$ cat src/rtl/calc_pkg.sv
// ---------------------------------------------------------------------------
// calc_pkg
// Types and constants shared by the calculator core and its display driver.
//   status_t       : calculator status as reported by the core
//   conv_state_t   : states of the sequential binary-to-BCD converter
//   SEG_*          : active-low 7-segment glyphs, bit order {g,f,e,d,c,b,a}
//   MAX_VAL        : largest value that fits on eight decimal digits
//   seg_of_bcd()   : BCD digit -> active-low segment pattern
// ---------------------------------------------------------------------------
package calc_pkg;

   typedef enum logic [1:0] {
      ERRO    = 2'd0,
      PRONTA  = 2'd1,
      OCUPADA = 2'd2
   } status_t;

   typedef enum logic {
      ST_IDLE = 1'b0,
      ST_CONV = 1'b1
   } conv_state_t;

   localparam logic [6:0]  SEG_BLANK = 7'h7F;
   localparam logic [6:0]  SEG_E     = 7'h06;
   localparam logic [6:0]  SEG_ZERO  = 7'h40;
   localparam logic [31:0] MAX_VAL   = 32'd99999999;

   function automatic logic [6:0] seg_of_bcd(input logic [3:0] d);
      logic [6:0] s;
      case (d)
         4'd0:    s = 7'h40;
         4'd1:    s = 7'h79;
         4'd2:    s = 7'h24;
         4'd3:    s = 7'h30;
         4'd4:    s = 7'h19;
         4'd5:    s = 7'h12;
         4'd6:    s = 7'h02;
         4'd7:    s = 7'h78;
         4'd8:    s = 7'h00;
         4'd9:    s = 7'h10;
         default: s = SEG_BLANK;
      endcase
      return s;
   endfunction

endpackage

$ cat src/rtl/bin2bcd_seq.sv
// ---------------------------------------------------------------------------
// bin2bcd_seq
// Sequential double-dabble converter, one input bit per clock.
//   clock  : system clock
//   reset  : asynchronous active-low reset
//   start  : convert `bin` (accepted only when idle)
//   bin    : binary input, VAL_W bits
//   busy   : high for exactly VAL_W cycles while converting
//   done   : high during the last conversion cycle (bcd updates on that edge)
//   bcd    : last converted result, NUM_DIGITS BCD nibbles, digit 0 in [3:0]
// ---------------------------------------------------------------------------
module bin2bcd_seq
   import calc_pkg::*;
#(
   parameter int VAL_W      = 27,
   parameter int NUM_DIGITS = 8
) (
   input  logic                    clock,
   input  logic                    reset,
   input  logic                    start,
   input  logic [VAL_W-1:0]        bin,
   output logic                    busy,
   output logic                    done,
   output logic [4*NUM_DIGITS-1:0] bcd
);

   localparam int BCD_W = 4 * NUM_DIGITS;
   localparam int CNT_W = $clog2(VAL_W + 1);

   conv_state_t        state_reg, state_next;
   logic [VAL_W-1:0]   bin_reg, bin_next;
   logic [BCD_W-1:0]   acc_reg, acc_next;
   logic [CNT_W-1:0]   cnt_reg, cnt_next;
   logic [BCD_W-1:0]   bcd_reg, bcd_next;

   logic [BCD_W-1:0]       acc_adj;
   logic [BCD_W+VAL_W-1:0] shifted;

   // Add-3 correction on every nibble before the shift.
   for (genvar gi = 0; gi < NUM_DIGITS; gi++) begin : g_adj
      assign acc_adj[4*gi +: 4] = (acc_reg[4*gi +: 4] >= 4'd5) ?
                                  acc_reg[4*gi +: 4] + 4'd3 : acc_reg[4*gi +: 4];
   end

   assign shifted = {acc_adj, bin_reg} << 1;

   always_ff @(posedge clock or negedge reset) begin
      if (!reset) begin
         state_reg <= ST_IDLE;
         bin_reg   <= '0;
         acc_reg   <= '0;
         cnt_reg   <= '0;
         bcd_reg   <= '0;
      end else begin
         state_reg <= state_next;
         bin_reg   <= bin_next;
         acc_reg   <= acc_next;
         cnt_reg   <= cnt_next;
         bcd_reg   <= bcd_next;
      end
   end

   always_comb begin
      state_next = state_reg;
      bin_next   = bin_reg;
      acc_next   = acc_reg;
      cnt_next   = cnt_reg;
      bcd_next   = bcd_reg;
      done       = 1'b0;
      case (state_reg)
         ST_IDLE: begin
            if (start) begin
               bin_next   = bin;
               acc_next   = '0;
               cnt_next   = CNT_W'(VAL_W);
               state_next = ST_CONV;
            end
         end
         ST_CONV: begin
            {acc_next, bin_next} = shifted;
            cnt_next             = cnt_reg - CNT_W'(1);
            if (cnt_reg == CNT_W'(1)) begin
               // Publish the fully shifted accumulator on the final edge.
               bcd_next   = shifted[BCD_W+VAL_W-1:VAL_W];
               done       = 1'b1;
               state_next = ST_IDLE;
            end
         end
         default: state_next = ST_IDLE;
      endcase
   end

   assign busy = (state_reg == ST_CONV);
   assign bcd  = bcd_reg;

endmodule

$ cat src/rtl/calc_display_driver.sv
// ---------------------------------------------------------------------------
// calc_display_driver
// Drives a multiplexed 7-segment display from the calculator result.
//   clock  : system clock
//   reset  : asynchronous active-low reset
//   value  : binary result from the calculator core
//   status : calculator status (ERRO / PRONTA / OCUPADA; 3 treated as ERRO)
//   load   : one-cycle request to convert and latch `value`
//   busy   : conversion in progress
//   an     : active-low digit enables, bit 0 = rightmost digit
//   seg    : active-low segments {g,f,e,d,c,b,a}
// ---------------------------------------------------------------------------
module calc_display_driver
   import calc_pkg::*;
#(
   parameter int NUM_DIGITS  = 8,
   parameter int VAL_W       = 27,
   parameter int REFRESH_DIV = 100000
) (
   input  logic                  clock,
   input  logic                  reset,
   input  logic [VAL_W-1:0]      value,
   input  logic [1:0]            status,
   input  logic                  load,
   output logic                  busy,
   output logic [NUM_DIGITS-1:0] an,
   output logic [6:0]            seg
);

   localparam int REF_W = (REFRESH_DIV > 1) ? $clog2(REFRESH_DIV) : 1;
   localparam int IDX_W = (NUM_DIGITS > 1) ? $clog2(NUM_DIGITS) : 1;

   logic                    conv_busy;
   logic                    conv_done;
   logic [4*NUM_DIGITS-1:0] disp_bcd;

   logic [VAL_W-1:0]      value_reg;
   logic                  overflow_reg;
   logic [REF_W-1:0]      ref_reg, ref_next;
   logic [IDX_W-1:0]      idx_reg, idx_next;
   logic [NUM_DIGITS-1:0] an_reg, an_next;
   logic [6:0]            seg_reg, seg_next;

   logic [31:0] value_ext;
   logic        show_err;
   logic        nz_seen;
   logic [6:0]  glyph [NUM_DIGITS];

   bin2bcd_seq #(
      .VAL_W      (VAL_W),
      .NUM_DIGITS (NUM_DIGITS)
   ) u_conv (
      .clock (clock),
      .reset (reset),
      .start (load),
      .bin   (value),
      .busy  (conv_busy),
      .done  (conv_done),
      .bcd   (disp_bcd)
   );

   assign value_ext = 32'(value_reg);

   // Status codes other than PRONTA/OCUPADA (ERRO and the unused 3) show 'E'.
   assign show_err = overflow_reg ||
                     !((status == PRONTA) || (status == OCUPADA));

   // Leading-zero blanking: walk from the most significant digit down.
   always_comb begin
      nz_seen = 1'b0;
      for (int k = 0; k < NUM_DIGITS; k++) glyph[k] = SEG_BLANK;
      for (int k = NUM_DIGITS - 1; k >= 0; k--) begin
         if (show_err) begin
            glyph[k] = (k == 0) ? SEG_E : SEG_BLANK;
         end else begin
            nz_seen  = nz_seen || (disp_bcd[4*k +: 4] != 4'd0);
            glyph[k] = (k != 0 && !nz_seen) ? SEG_BLANK : seg_of_bcd(disp_bcd[4*k +: 4]);
         end
      end
   end

   always_comb begin
      ref_next = ref_reg + REF_W'(1);
      idx_next = idx_reg;
      if (ref_reg == REF_W'(REFRESH_DIV - 1)) begin
         ref_next = '0;
         idx_next = (idx_reg == IDX_W'(NUM_DIGITS - 1)) ? '0 : idx_reg + IDX_W'(1);
      end
      // an and seg are both derived from the next index so they switch together.
      an_next  = ~(NUM_DIGITS'(1) << idx_next);
      seg_next = glyph[idx_next];
   end

   always_ff @(posedge clock or negedge reset) begin
      if (!reset) begin
         value_reg    <= '0;
         overflow_reg <= 1'b0;
         ref_reg      <= '0;
         idx_reg      <= '0;
         an_reg       <= ~NUM_DIGITS'(1);
         seg_reg      <= SEG_ZERO;
      end else begin
         // Same acceptance condition as the converter: loads during CONV are dropped.
         if (load && !conv_busy) value_reg <= value;
         if (conv_done) overflow_reg <= (value_ext > MAX_VAL);
         ref_reg <= ref_next;
         idx_reg <= idx_next;
         an_reg  <= an_next;
         seg_reg <= seg_next;
      end
   end

   assign busy = conv_busy;
   assign an   = an_reg;
   assign seg  = seg_reg;

endmodule

$ cat config.mk
export PLATFORM = asap7
export DESIGN_NAME = calc_display_driver
export DESIGN_NICKNAME = d
export VERILOG_FILES = /design/src/rtl/calc_pkg.sv /design/src/rtl/bin2bcd_seq.sv /design/src/rtl/calc_display_driver.sv
export SDC_FILE = /design/constraint.sdc
export NUM_CORES = 1
export LEC_CHECK = 0
export ABC_AREA = 1
export BUFFER_PORTS_ARGS = -buffer_cell BUFx2_ASAP7_75t_R
export CAP_MARGIN = 20
export CORE_ASPECT_RATIO = 2
export CORE_MARGIN = 2
export CORE_UTILIZATION = 40
export CORNER = TC
export DETAILED_ROUTE_END_ITERATION = 7
export MAX_ROUTING_LAYER = M5
export PLACE_DENSITY_LB_ADDON = 0.1
export SYNTH_ARGS = -nofsm -noshare
export SYNTH_HDL_FRONTEND = slang
export SYNTH_HIERARCHICAL = 1
export SYNTH_MINIMUM_KEEP_SIZE = 0
export SYNTH_SLANG_ARGS = --single-unit
$ cat constraint.sdc
# times in ps, capacitances in fF
create_clock -name clock -period 445 [get_ports clock]
set_input_delay 22.25 -clock clock [delete_from_list [all_inputs] [get_ports clock]]
set_output_delay 22.25 -clock clock [all_outputs]
set_load 3 [all_outputs]
Yosys cells after proc, flatten, opt, wreduce, memory -nomap -nowiden

Memories as Yosys holds them, arrays and structs flattened.
Cells that the tools add are included.
W data, S select, Z words.

Bits in registers: 160
Bits in read-only memories: 896
Input bits: 32
Output and inout bits: 16
Memories: 8

Memories:

| memory          | words | bits a word | read ports | clocked after memory_dff | write ports | RTL line       | text |
|---|---|---|---|---|---|---|---|
| (no name shown) | 16    | 7           | 1          | 0                        | 0           | calc_pkg.sv:30 | `case (d)` |
| (no name shown) | 16    | 7           | 1          | 0                        | 0           | calc_pkg.sv:30 |  |
| (no name shown) | 16    | 7           | 1          | 0                        | 0           | calc_pkg.sv:30 |  |
| (no name shown) | 16    | 7           | 1          | 0                        | 0           | calc_pkg.sv:30 |  |
| (no name shown) | 16    | 7           | 1          | 0                        | 0           | calc_pkg.sv:30 |  |
| (no name shown) | 16    | 7           | 1          | 0                        | 0           | calc_pkg.sv:30 |  |
| 2 more memories | n/a   | n/a         | n/a        | n/a                      | n/a         | n/a            |  |

Add/sub/neg operators: 11
$lt $le $gt $ge: 10
Eq/ne operators: 6
Shift operators: 1
Muxes and demuxes: 46
Bitwise operators: 3
Reductions and logical operators: 19

Operators with widths:

| operator                | number |
|---|---|
| $mux W7                 | 17 |
| $pmux W32 S2            | 1 |
| $pmux W27 S2            | 1 |
| $ge A4 B3 Y1 const B    | 8 |
| $mux W32                | 1 |
| $add A4 B2 Y4 const B   | 7 |
| $mux W4                 | 7 |
| $reduce_bool A4 Y1      | 7 |
| $gt A27 B27 Y1 const B  | 1 |
| $mux W27                | 1 |
| $bmux W7 S3             | 1 |
| $add A17 B1 Y17 const B | 1 |
| $eq A17 B17 Y1 const B  | 1 |
| $mux W17                | 1 |
| $mux W1                 | 10 |
| $pmux W5 S2             | 1 |
| $mux W3                 | 3 |
| $logic_or A1 B1 Y1      | 8 |
| $not A8 Y8              | 1 |
| $shl A1 B3 Y8 const A   | 1 |
| $eq A5 B1 Y1 const B    | 1 |
| $mux W5                 | 1 |
| $sub A5 B1 Y5 const B   | 1 |
| $ge A4 B4 Y1 const B    | 1 |
| other kinds (12)        | 13 |

Longest topological paths before layout

Gate-level depths: netlist of run 1.

Depth after elaboration: 21
Depth in mapped cells: 13
Depth with buffers taken out: 13

Cells and area by module

Netlist of run 1, hierarchy kept.

Modules (own cells, without submodules):

| module              | times used | cells an instance | area each (sq um) |
|---|---|---|---|
| bin2bcd_seq         | 1          | 518               | 76.006 |
| calc_display_driver | 1          | 565               | 70.961 |

Worst setup path before layout of run 1

OpenSTA, ideal clock, no wires.

Kind: register to register
Start point: reg ref_reg[11]
End point: reg seg_reg[3], in the netlist seg[3]
Setup time: 25.5 ps
Arrival: 308.2 ps
Slack: 111.3 ps
Stages on the path, launching flop included: 12
Path buffers: 2
Period minus slack after synthesis: 333.7 ps
Path through: DFFASRHQNx1 INVx2 NOR2x1 INVx1 NOR3x1 NAND3x2 BUFx12f XOR2x2 BUFx12f AOI21x1 NOR3x1 AOI21x1

Longest elaborated chain between the ends: 6

RTL lines:

| element                                     | RTL line                   | text |
|---|---|---|
| start: declaration                          | calc_display_driver.sv:39  | `logic [REF_W-1:0] ref_reg, ref_next;` |
| start signal: assignment                    | calc_display_driver.sv:106 | `ref_reg <= ref_next;` |
| $eq A17 B17 Y1                              | calc_display_driver.sv:85  | `if (ref_reg == REF_W'(REFRESH_DIV - 1)) begin` |
| $mux W3                                     | calc_display_driver.sv:85  |  |
| $not A3 Y4 (not written as such)            | calc_display_driver.sv:91  | `seg_next = glyph[idx_next];` |
| $bmux W7 S3                                 | calc_display_driver.sv:91  |  |
| $mux W7 (not written as such) (2 in series) | calc_display_driver.sv:91  |  |
| via seg_next[3]                             | calc_display_driver.sv:42  | `logic [6:0] seg_reg, seg_next;` |
| end signal: assignment                      | calc_display_driver.sv:109 | `seg_reg <= seg_next;` |
| end: declaration                            | calc_display_driver.sv:42  |  |

The timed path passes the listed nets, and every way through them passes these cells. The select of a mux whose other input is x is not followed.
A chain may end at the register's enable or synchronous reset.

Worst setup path in the final report of run 1

Start point: reg ref_reg[0]
End point: reg seg_reg[0], in the netlist seg[0]

The elaborated chain is that of the path after synthesis.

==> results of run 1 <==
[logic make-up (layout without fill, tap and decap cells)]
group / count (synthesis) / in the layout / share of synthesized area, %
compound gates: 303 / 303 / 23.14
xor+xnor: 37 / 37 / 4.038
fa+ha+maj: 1 / 1 / 0.08929
buf+inv: 222 / 387 / 8.145
flops: 160 / 160 / 41.27
other cells: 2 / 160 / 0.05952
simple gates: 358 / 358 / 23.25
[cell usage in the layout (no fill, tap or decap), drive strengths merged]
| master | netlist | routed |
|---|---|---|
| OA21 | 52 | 52 |
| TIEHI | 2 | 160 |
| MAJ | 1 | 1 |
| NAND2 | 159 | 159 |
| NOR2 | 83 | 83 |
| AO221 | 27 | 27 |
| AOI211 | 5 | 5 |
| OA211 | 1 | 1 |
| NOR3 | 12 | 12 |
| NAND3 | 12 | 12 |
| XNOR2 | 1 | 1 |
| OAI21 | 93 | 93 |
| AOI22 | 3 | 3 |
| AO21 | 62 | 62 |
| CKINVDC | 0 | 5 |
| AND3 | 17 | 17 |
| AND2 | 27 | 27 |
| INV | 185 | 193 |
| AND4 | 5 | 5 |
| XOR2 | 36 | 36 |
| OAI22 | 1 | 1 |
| OR4 | 4 | 4 |
| AO22 | 3 | 3 |
| AND5 | 4 | 4 |
| BUF | 37 | 189 |
| OR3 | 33 | 33 |
| DFFASRHQN | 160 | 160 |
| AOI21 | 56 | 56 |
| OR2 | 2 | 2 |
[synth_stat cells (2+ instances only)]
| cell | n |
|---|---|
| AND2x2 | 26 |
| AND3x1 | 17 |
| AND4x1 | 5 |
| AND5x1 | 4 |
| AO21x1 | 62 |
| AO221x1 | 27 |
| AO22x1 | 3 |
| AOI211x1 | 5 |
| AOI21x1 | 56 |
| AOI22x1 | 3 |
| BUFx12f | 2 |
| BUFx2 | 17 |
| BUFx3 | 11 |
| BUFx4f | 3 |
| BUFx6f | 3 |
| DFFASRHQNx1 | 160 |
| INVx1 | 178 |
| INVx2 | 4 |
| INVx3 | 2 |
| NAND2x1 | 154 |
| NAND2x2 | 5 |
| NAND3x1 | 10 |
| NAND3x2 | 2 |
| NOR2x1 | 81 |
| NOR2x2 | 2 |
| NOR3x1 | 11 |
| OA21x2 | 52 |
| OAI21x1 | 93 |
| OR2x2 | 2 |
| OR3x1 | 33 |
| OR4x1 | 4 |
| TIEHIx1 | 2 |
| XOR2x2 | 36 |
[cell type report]
type	count	area, sq um	area share, %
Clock buffer	19	5.686	3.212
Tie cell	160	6.998	3.954
Tap cell	198	5.774	3.262
Sequential cell	160	60.65	34.26
Timing Repair Buffer	170	12.93	7.306
Inverter	185	8.252	4.662
Multi-Input combinational cell	699	74.26	41.95
Clock inverter	13	2.464	1.392
[per-stage QoR]
step	hold WS (ps)	setup slack (ps)	area [sq um]	power, mW	cells
5_1_grt	4.025	30.44	177.0	2.664	1604
3_3_place_gp	49.44	53.75	161.0	2.017	1464
2_1_floorplan	-4.418	111.3	153.9	1.873	1241
3_5_place_dp	49.95	52.60	161.0	2.021	1464
4_1_cts	0.07753	48.60	176.9	2.574	1603
6_report	6.952	47.67	177.0	2.555	1604
[timing repair]
item / 4_1_cts / 5_1_grt
gates resized for setup: 0 / 0
hold endpoints to repair: 121 / 1
hold buffers: 107 / 1
[power by group through the flow]
| stage | Clock (mW) | Combinational, mW | Sequential [mW] |
|---|---|---|---|
| 2_1_floorplan | 0 | 1.14 | 0.738 |
| 3_3_place_gp | 0 | 1.26 | 0.753 |
| 3_5_place_dp | 0 | 1.27 | 0.754 |
| 4_1_cts | 0.511 | 1.32 | 0.746 |
| 5_1_grt | 0.524 | 1.38 | 0.756 |
| 6_report | 0.502 | 1.31 | 0.745 |
[critical path: stages, from the launching register on]
cell,delay [ps]
DFFASRHQNx1,73
NOR2x2,25
NAND3x2,24
NOR2x2,25
NAND3x2,42
NAND2x2,56
BUFx3,48
AO21x1,27
AOI21x1,13
NOR2x1,19
AOI21x1,14
[layer usage]
metal / vias to the layer above / wire length (um) / track usage [%]
M1: 3968 / - / -
M2: 5514 / 1007 / 12.56
M3: 241 / 1654 / 15.48
M4: 32 / 124 / 1.577
M5: 0 / 57 / 1.819
M6: 0 / 0 / -
M7: - / 0 / -
[worst paths after layout]
check / from / endpoint / slack, ps / cells past startpoint
hold / removal: value[25] / u_conv/bin_reg[25] / 7 / 4
hold reg to reg: u_conv/bcd[4] / u_conv/bcd[4] / 56 / 1
min in group asynchronous: reset / u_conv/acc_reg[10] / 11 / 4
setup / recovery: ref_reg[0] / seg[0] / 48 / 10
max in group asynchronous: reset / u_conv/bin_reg[24] / 313 / 5
setup reg to reg: ref_reg[0] / seg[0] / 48 / 10
==> impl_metrics.tcl, run 1 <==
set metrics [dict create \
    status "finished clean" \
    initial_core_util_pct 40.73 \
    max_freq_mhz 2517 \
    ys_ff_latch 160 \
    clk_root_buffer_cell "BUFx8" \
    ctsLongestPathBuffers 2 \
    maxCapViolCount 0 \
    place_hpwl_um 2102 \
    numCtsBuffers 17 \
    yosys.area.top_type_share_pct 41.27 \
    hold_viol_final 0 \
    clk_pin_slew_ps 14 \
    netlist_top_cells_area "DFFASRHQNx1 41%, NAND2x1 9.2%, OAI21x1 7.4%, INVx1 5.3%, NOR2x1 4.8%" \
    ys_types 41 \
    grt_pass1_wl_um 4645 \
    clkSinkCount 160 \
    drt.antenna.violating_nets 0 \
    num_rows 99 \
    layout-drive-gt1-share_pct 24.11 \
    clkPwrFrac_pct 19.7 \
    finClkSkew_ps 8.340 \
    cp_max_fo 21 \
    postCtsSetupRepairBufs 0 \
    routed_wl_um 2845 \
    dr.pass1.iters 4 \
    synth.avg_cell_area_sq_um 0.1357 \
    first_global_vias 9521 \
    drc 0 \
    clk_latency_ps 82 \
    pwr-share-comb_pct 51.2 \
    syn_inst 1083 \
    tightest_slew_ps 172.6 \
    die_h_um 31.11 \
    p_per_area_nw_per_um2 14430 \
    p_switching_mw 1.069 \
    async_flop_share_pct 100.0 \
    drt_iter0_drc 188 \
    core-area_sq_um 360.9 \
    internal-power_mw 1.486 \
    rsz0062_at_grt "no" \
    cp-start-kind "register" \
    ys.flop_type "DFFASRHQNx1" \
    num_vias 9755 \
    p_leak_nw 120.7 \
    worstPathArrival_ps 454 \
    post-route-util_pct 49.05 \
    wire_per_inst_um 1.774 \
    syn_area_sq_um 147.0 \
    via_per_inst 6.082 \
    worst_setup_path_end_kind "register" \
    drv_slew 0 \
    dieArea_sq_um 546.0 \
    dieWidth_um 17.55 \
    vdd.ir_drop.worst_mv 3.837 \
    fin_nets 1425 \
    finalSetupViolations 0 \
    post-route-min-period_ps 397.3 \
    yosys_warnings 33 \
    slew_headroom_pct 46.05 \
    nFillCells 1938 \
    io_pins 48 \
    gp_congestion 0.5823 \
    antenna_cells 0 \
    required_ps 502 \
    cts_tree "done" \
    io_buffers 47 \
    synth_seq_area_share_pct 41.27 \
    pwr-share-seq_pct 29.2 \
    fin_setup_tns_ps 0 \
    area_delta_synth_final_pct 20.45 \
    worst-setup-path-type "register to register" \
    h-tree-depth 4 \
    fin_crit_sh_pct 89.29 \
    grt_max_degree 48 \
    yosysTopAreaCell "DFFASRHQNx1" \
    p_sw_share_pct 41.83 \
    grt_use_total_pct 8.551 \
    hp-class "input port to register" \
    overflow 0 \
]
No activity file was read; power rests on OpenSTA's default activity.
==> run 2: changes to the inputs <==
CORE_MARGIN = not set   (was 2)
CORE_UTILIZATION = 35   (was 40)
==> impl_metrics.tcl, run 2 (synthesis results as in run 1) <==
set metrics [dict create \
    p_leak_nw 120.1 \
    vdd.ir_drop.worst_mv 4.361 \
    drt_iter0_drc 207 \
    cp-start-kind "register" \
    hold_depth 4 \
    io_buffers 47 \
    crit_chain "NOR2x2 > NAND3x2 > NOR2x2 > NAND3x2 > NAND2x2 > BUFx6f > AO21x1 > AOI21x1 > NOR2x1 > AOI21x1" \
    hold-path-endpoint "u_conv/bin_reg[20]" \
    area_delta_synth_final_pct 20.30 \
    cts_resized 0 \
    place_ws_ps 76.96 \
    slew_headroom_pct 39.60 \
    maxCapViolCount 0 \
    required_ps 502 \
    status "finished clean" \
    place_hpwl_um 2059 \
    finalPower_mw 2.550 \
    wire_per_inst_um 1.795 \
    worst-setup-path-type "register to register" \
    io_pins 48 \
    post-route-min-period_ps 374.9 \
    worstHoldStart "value[20]" \
    grt_pass1_wl_um 4712 \
    num_rows 107 \
    finalSetupViolations 0 \
    overflow 0 \
    dieArea_sq_um 510.8 \
    max_freq_mhz 2667 \
    core-area_sq_um 416.5 \
    hold_viol_final 0 \
    grt_use_total_pct 9.294 \
    clk_latency_ps 81 \
    grt_max_degree 55 \
    first_global_vias 9557 \
    stdcell_area_sq_um 176.8 \
    fin_crit_sh_pct 84.25 \
    clk_root_buffer_cell "BUFx8" \
    worst_setup_path_end_kind "register" \
    regToRegStartpoint "ref_reg[0]" \
    via_per_inst 6.127 \
    num_vias 9883 \
    antenna_cells 0 \
    rsz0062_at_grt "no" \
    drv_slew 0 \
    dieWidth_um 16.49 \
    fin_nets 1418 \
    hp-class "input port to register" \
    layout_commonest_cell "INVx1" \
    cts_tree "done" \
    routed_wl_um 2896 \
    slowest_delay_ps 73 \
    place_area_sq_um 161.5 \
    die_h_um 30.98 \
    dr.pass1.iters 4 \
    drt.antenna.violating_nets 0 \
    p_per_area_nw_per_um2 14430 \
    holdWs_ps 4.953 \
    layout-drive-gt1-share_pct 23.73 \
    nFillCells 2194 \
    fin_setup_tns_ps 0 \
    ff2ff_path_depth 10 \
    drc 0 \
    fin_ws_ps 70.07 \
    clk_pin_slew_ps 14 \
    tightest_slew_ps 193.3 \
    clkSinkCount 160 \
    worstPathArrival_ps 432 \
    ff2ff_setup_slack_ps 70 \
    numCtsBuffers 17 \
    cp_max_fo 14 \
    initial_core_util_pct 35.28 \
    cp_slowest_cell "DFFASRHQNx1" \
    ctsLongestPathBuffers 2 \
    r2r_end "seg[0]" \
    finClkSkew_ps 6.955 \
    gp_congestion 0.6151 \
    final_cell_mix "178 x INVx1, 160 x DFFASRHQNx1, 160 x TIEHIx1" \
    h-tree-depth 4 \
]
run 2: changes by cell type in the layout (fill, tap and decap cells not counted), sizes merged:
cell	delta
BUF	-9
INV	+2
run 2: timing repair:
| item | CTS | global route |
|---|---|---|
| setup buffers | 0 | 0 |
| endpoints found under the hold margin | 107 | 0 |
| hold buffers | 100 | 0 |
| setup endpoints to repair | 0 | 0 |
run 2: stage by stage:
step / util (%) / std cells
floorplan: - / 1241
global route: 42.44 / 1613
detailed placement: 38.77 / 1481
CTS: 42.44 / 1613
global placement: 38.77 / 1481
finish: 42.44 / 1613
run 2: metal layers:
layer	vias up	wire [um]	share of wire (%)	track usage (%)
M5	0	42	1.5	1.651
M1	3954	-	-	-
M6	0	0	0	-
M7	-	0	0	-
M2	5629	1209	42	16.94
M4	30	127	4.4	1.408
M3	270	1517	52	14.77
run 2: cell type report:
| class | count | area, sq um | share of cell area, % |
|---|---|---|---|
| Tie cell | 160 | 6.998 | 3.958 |
| Sequential cell | 160 | 60.65 | 34.31 |
| Clock buffer | 17 | 5.307 | 3.002 |
| Multi-Input combinational cell | 699 | 74.26 | 42.00 |
| Tap cell | 214 | 6.240 | 3.530 |
| Inverter | 185 | 8.252 | 4.668 |
| Clock inverter | 15 | 2.712 | 1.534 |
| Timing Repair Buffer | 163 | 12.38 | 7.001 |
run 2: power breakdown:
group | switching (mW) | internal (mW) | total, mW
Sequential | 0.129 | 0.617 | 0.745
Combinational | 0.731 | 0.579 | 1.31
Clock | 0.218 | 0.278 | 0.496
Total | 1.08 | 1.47 | 2.55
run 2: how the worst max path moves through the flow:
stage,to,depth (start not counted),startpoint,slack (ps)
final,seg[0],10,ref_reg[0],70
after floorplan,seg[3],11,ref_reg[11],111
after global routing,seg[0],10,ref_reg[0],59
after global placement,seg[0],11,ref_reg[11],82
after CTS,seg[0],10,ref_reg[0],73
after detailed placement,seg[0],10,ref_reg[0],77
run 2: critical path, delay by kind of cell, from the launching register on:
family / cells / cell delay, ps
AOI/OAI and AO/OA: 3 / 55
and+or+nand+nor: 6 / 178
DFF: 1 / 73
buffers and inverters: 1 / 38
==> run 3: changes to the inputs <==
ABC_AREA = 0   (was 1)
clock period = 370 ps   (was 445 ps; I/O delays follow)
==> impl_metrics.tcl, run 3 <==
set metrics [dict create \
    internal-power_mw 1.810 \
    cpMostUsedCell "OR5x1" \
    dpl.cell_count 1441 \
    worstPathArrival_ps 441 \
    cp-start-kind "register" \
    grt_use_total_pct 10.17 \
    cp_max_fo 5 \
    synth_commonest_cells "160 x DFFASRHQNx1, 123 x INVx1, 102 x AO21x1" \
    clk_latency_ps 82 \
    fin_crit_sh_pct 103.1 \
    numCtsBuffers 17 \
    initial_core_util_pct 35.26 \
    p_leak_nw 128.4 \
    place_ws_ps -1.685 \
    netlist_top_cells_area "DFFASRHQNx1 43%, AO21x1 6.3%, NAND2x1 6.0%, OA21x2 5.6%, OAI21x1 4.8%" \
    die_h_um 30.48 \
    worst-setup-path-type "register to register" \
    p_switching_mw 1.057 \
    p_per_area_nw_per_um2 16560 \
    fin_nets 1372 \
    routed_wl_um 3109 \
    fin_ws_ps -11.33 \
    core-area_sq_um 402.6 \
    ys_types 43 \
    stdcell_area_sq_um 173.1 \
    ys.flop_type "DFFASRHQNx1" \
    via_per_inst 6.481 \
    io_buffers 47 \
    ctsLongestPathBuffers 2 \
    drv_slew 0 \
    final_cell_mix "160 x DFFASRHQNx1, 160 x TIEHIx1, 133 x BUFx2" \
    holdWs_ps 3.725 \
    cts_tree "done" \
    clkSinkCount 160 \
    syn_inst 1030 \
    finalSetupViolations 4 \
    finClkSkew_ps 9.010 \
    drt_iter0_drc 265 \
    nFillCells 2110 \
    grt_pass1_wl_um 4878 \
    grt_max_degree 63 \
    drc 0 \
    post-route-min-period_ps 381.3 \
    seq_area_sq_um 60.65 \
    yosysTopAreaCell "DFFASRHQNx1" \
    yosys_warnings 33 \
    max_freq_mhz 2622 \
    drt.antenna.violating_nets 0 \
    fin_setup_tns_ps -24.07 \
    rsz0062_at_grt "yes" \
    antenna_cells 0 \
    slowest_delay_ps 60 \
    tightest_slew_ps 213.4 \
    place_hpwl_um 2272 \
    finalNonFillerCells 1562 \
    dieWidth_um 16.24 \
    dieArea_sq_um 495.1 \
    io_pins 48 \
    crit_chain "OR5x1 > OR5x1 > OR4x2 > NAND2x2 > BUFx6f > AND5x2 > OA21x2 > OA33x2" \
    num_vias 10120 \
    violations "setup timing" \
    layout-drive-gt1-share_pct 32.17 \
    place_area_sq_um 159.0 \
    multi_input_area_sq_um 69.95 \
    pwr-share-comb_pct 46.2 \
    num_rows 105 \
    post-synth-top-count-cell "DFFASRHQNx1" \
    overflow 0 \
    dr.pass1.iters 4 \
    status "complete, but fails checks" \
    area_delta_synth_final_pct 21.93 \
    cp_slowest_cell "DFFASRHQNx1" \
    wire_per_inst_um 1.990 \
    hold_viol_final 0 \
    hp-class "input port to register" \
    async_flop_share_pct 100.0 \
    pwr-share-seq_pct 32.6 \
    yosys.area.top_type_share_pct 42.72 \
    synth.avg_cell_area_sq_um 0.1378 \
    worst_setup_path_end_kind "register" \
    h-tree-depth 4 \
    gp_congestion 0.6798 \
    first_global_vias 9445 \
    syn_area_sq_um 142.0 \
    clkPwrFrac_pct 21.2 \
    slew_headroom_pct 33.32 \
    p_sw_share_pct 36.86 \
    maxCapViolCount 0 \
    clk_pin_slew_ps 15 \
    synth_seq_area_share_pct 42.72 \
    ys_ff_latch 160 \
    vdd.ir_drop.worst_mv 5.071 \
    clk_root_buffer_cell "BUFx8" \
    required_ps 429 \
]
[run 3: cell count changes in the layout (fill, tap and decap cells not counted), moves of 34 or more]
cell,before,now
INVx1,178,122
NAND2x1,154,98
BUFx3,12,65
AO21x1,62,102
NOR2x1,81,42
OA211x2,1,37
OAI21x1,93,59
[run 3: path summary, 6_finish.rpt]
path	end	slack [ps]	depth (start not counted)	startpoint
max	seg[3]	-11	8	ref_reg[3]
min	u_conv/bin_reg[8]	4	5	value[8]
max reg2reg	seg[3]	-11	8	ref_reg[3]
min reg2reg	u_conv/bin_reg[13]	50	1	u_conv/bin_reg[12]
max in group asynchronous	u_conv/bin_reg[10]	250	4	reset
min in group asynchronous	u_conv/bcd[19]	5	3	reset
[run 3: through the flow]
stage | power, mW | utilization (%)
floorplan | 2.030 | -
global placement | 2.207 | 39.49
detailed placement | 2.214 | 39.49
CTS | 2.885 | 42.85
global route | 2.977 | 43.00
finish | 2.866 | 43.00
[run 3: cells by family (layout without fill, tap and decap cells)]
family          after synthesis  after routing  synth area share (%)
buf+inv                     200            364                 8.256
other cells                   2            160               0.06161
compound gates              340            340                 25.61
flops                       160            160                 42.72
xor+xnor                     34             34                 3.841
fa+ha+maj                     6              6                0.5545
simple gates                288            288                 18.96
[run 3: power by group through the flow]
| stage | sequential [mW] | combinational (mW) | clock, mW |
|---|---|---|---|
| floorplan | 0.895 | 1.13 | 0 |
| global route | 0.952 | 1.39 | 0.632 |
| CTS | 0.938 | 1.33 | 0.618 |
| detailed placement | 0.945 | 1.27 | 0 |
| global placement | 0.945 | 1.26 | 0 |
| finish | 0.935 | 1.32 | 0.607 |
[run 3: worst max-delay path, delay by kind of cell (launching register included)]
| family | cells | cell delay [ps] |
|---|---|---|
| buf+inv | 1 | 22 |
| simple gates | 5 | 227 |
| flops | 1 | 60 |
| compound gates | 2 | 46 |
[run 3: final cells by class]
type,count,area share (%)
multi-input combinational,668,40.41
tap,210,3.537
sequential,160,35.03
timing repair buffer,205,9.533
tie,160,4.042
clock inverter,6,0.2948
clock buffer,25,3.840
inverter,128,3.310
[run 3: timing repair]
item,in CTS,in global routing
pin swaps,2,5
hold buffers,85,0
endpoints found under the hold margin,122,0
gates resized for setup,2,5
setup buffers,0,5
endpoints found under the setup margin,5,8
[run 3: routing by layer]
layer	global-route usage (%)	vias to the layer above	wire, um
M5	2.130	0	71
M1	-	3974	-
M2	14.21	5832	1051
M3	19.29	274	1883
M4	1.583	44	103
M6	-	0	0
M7	-	-	0
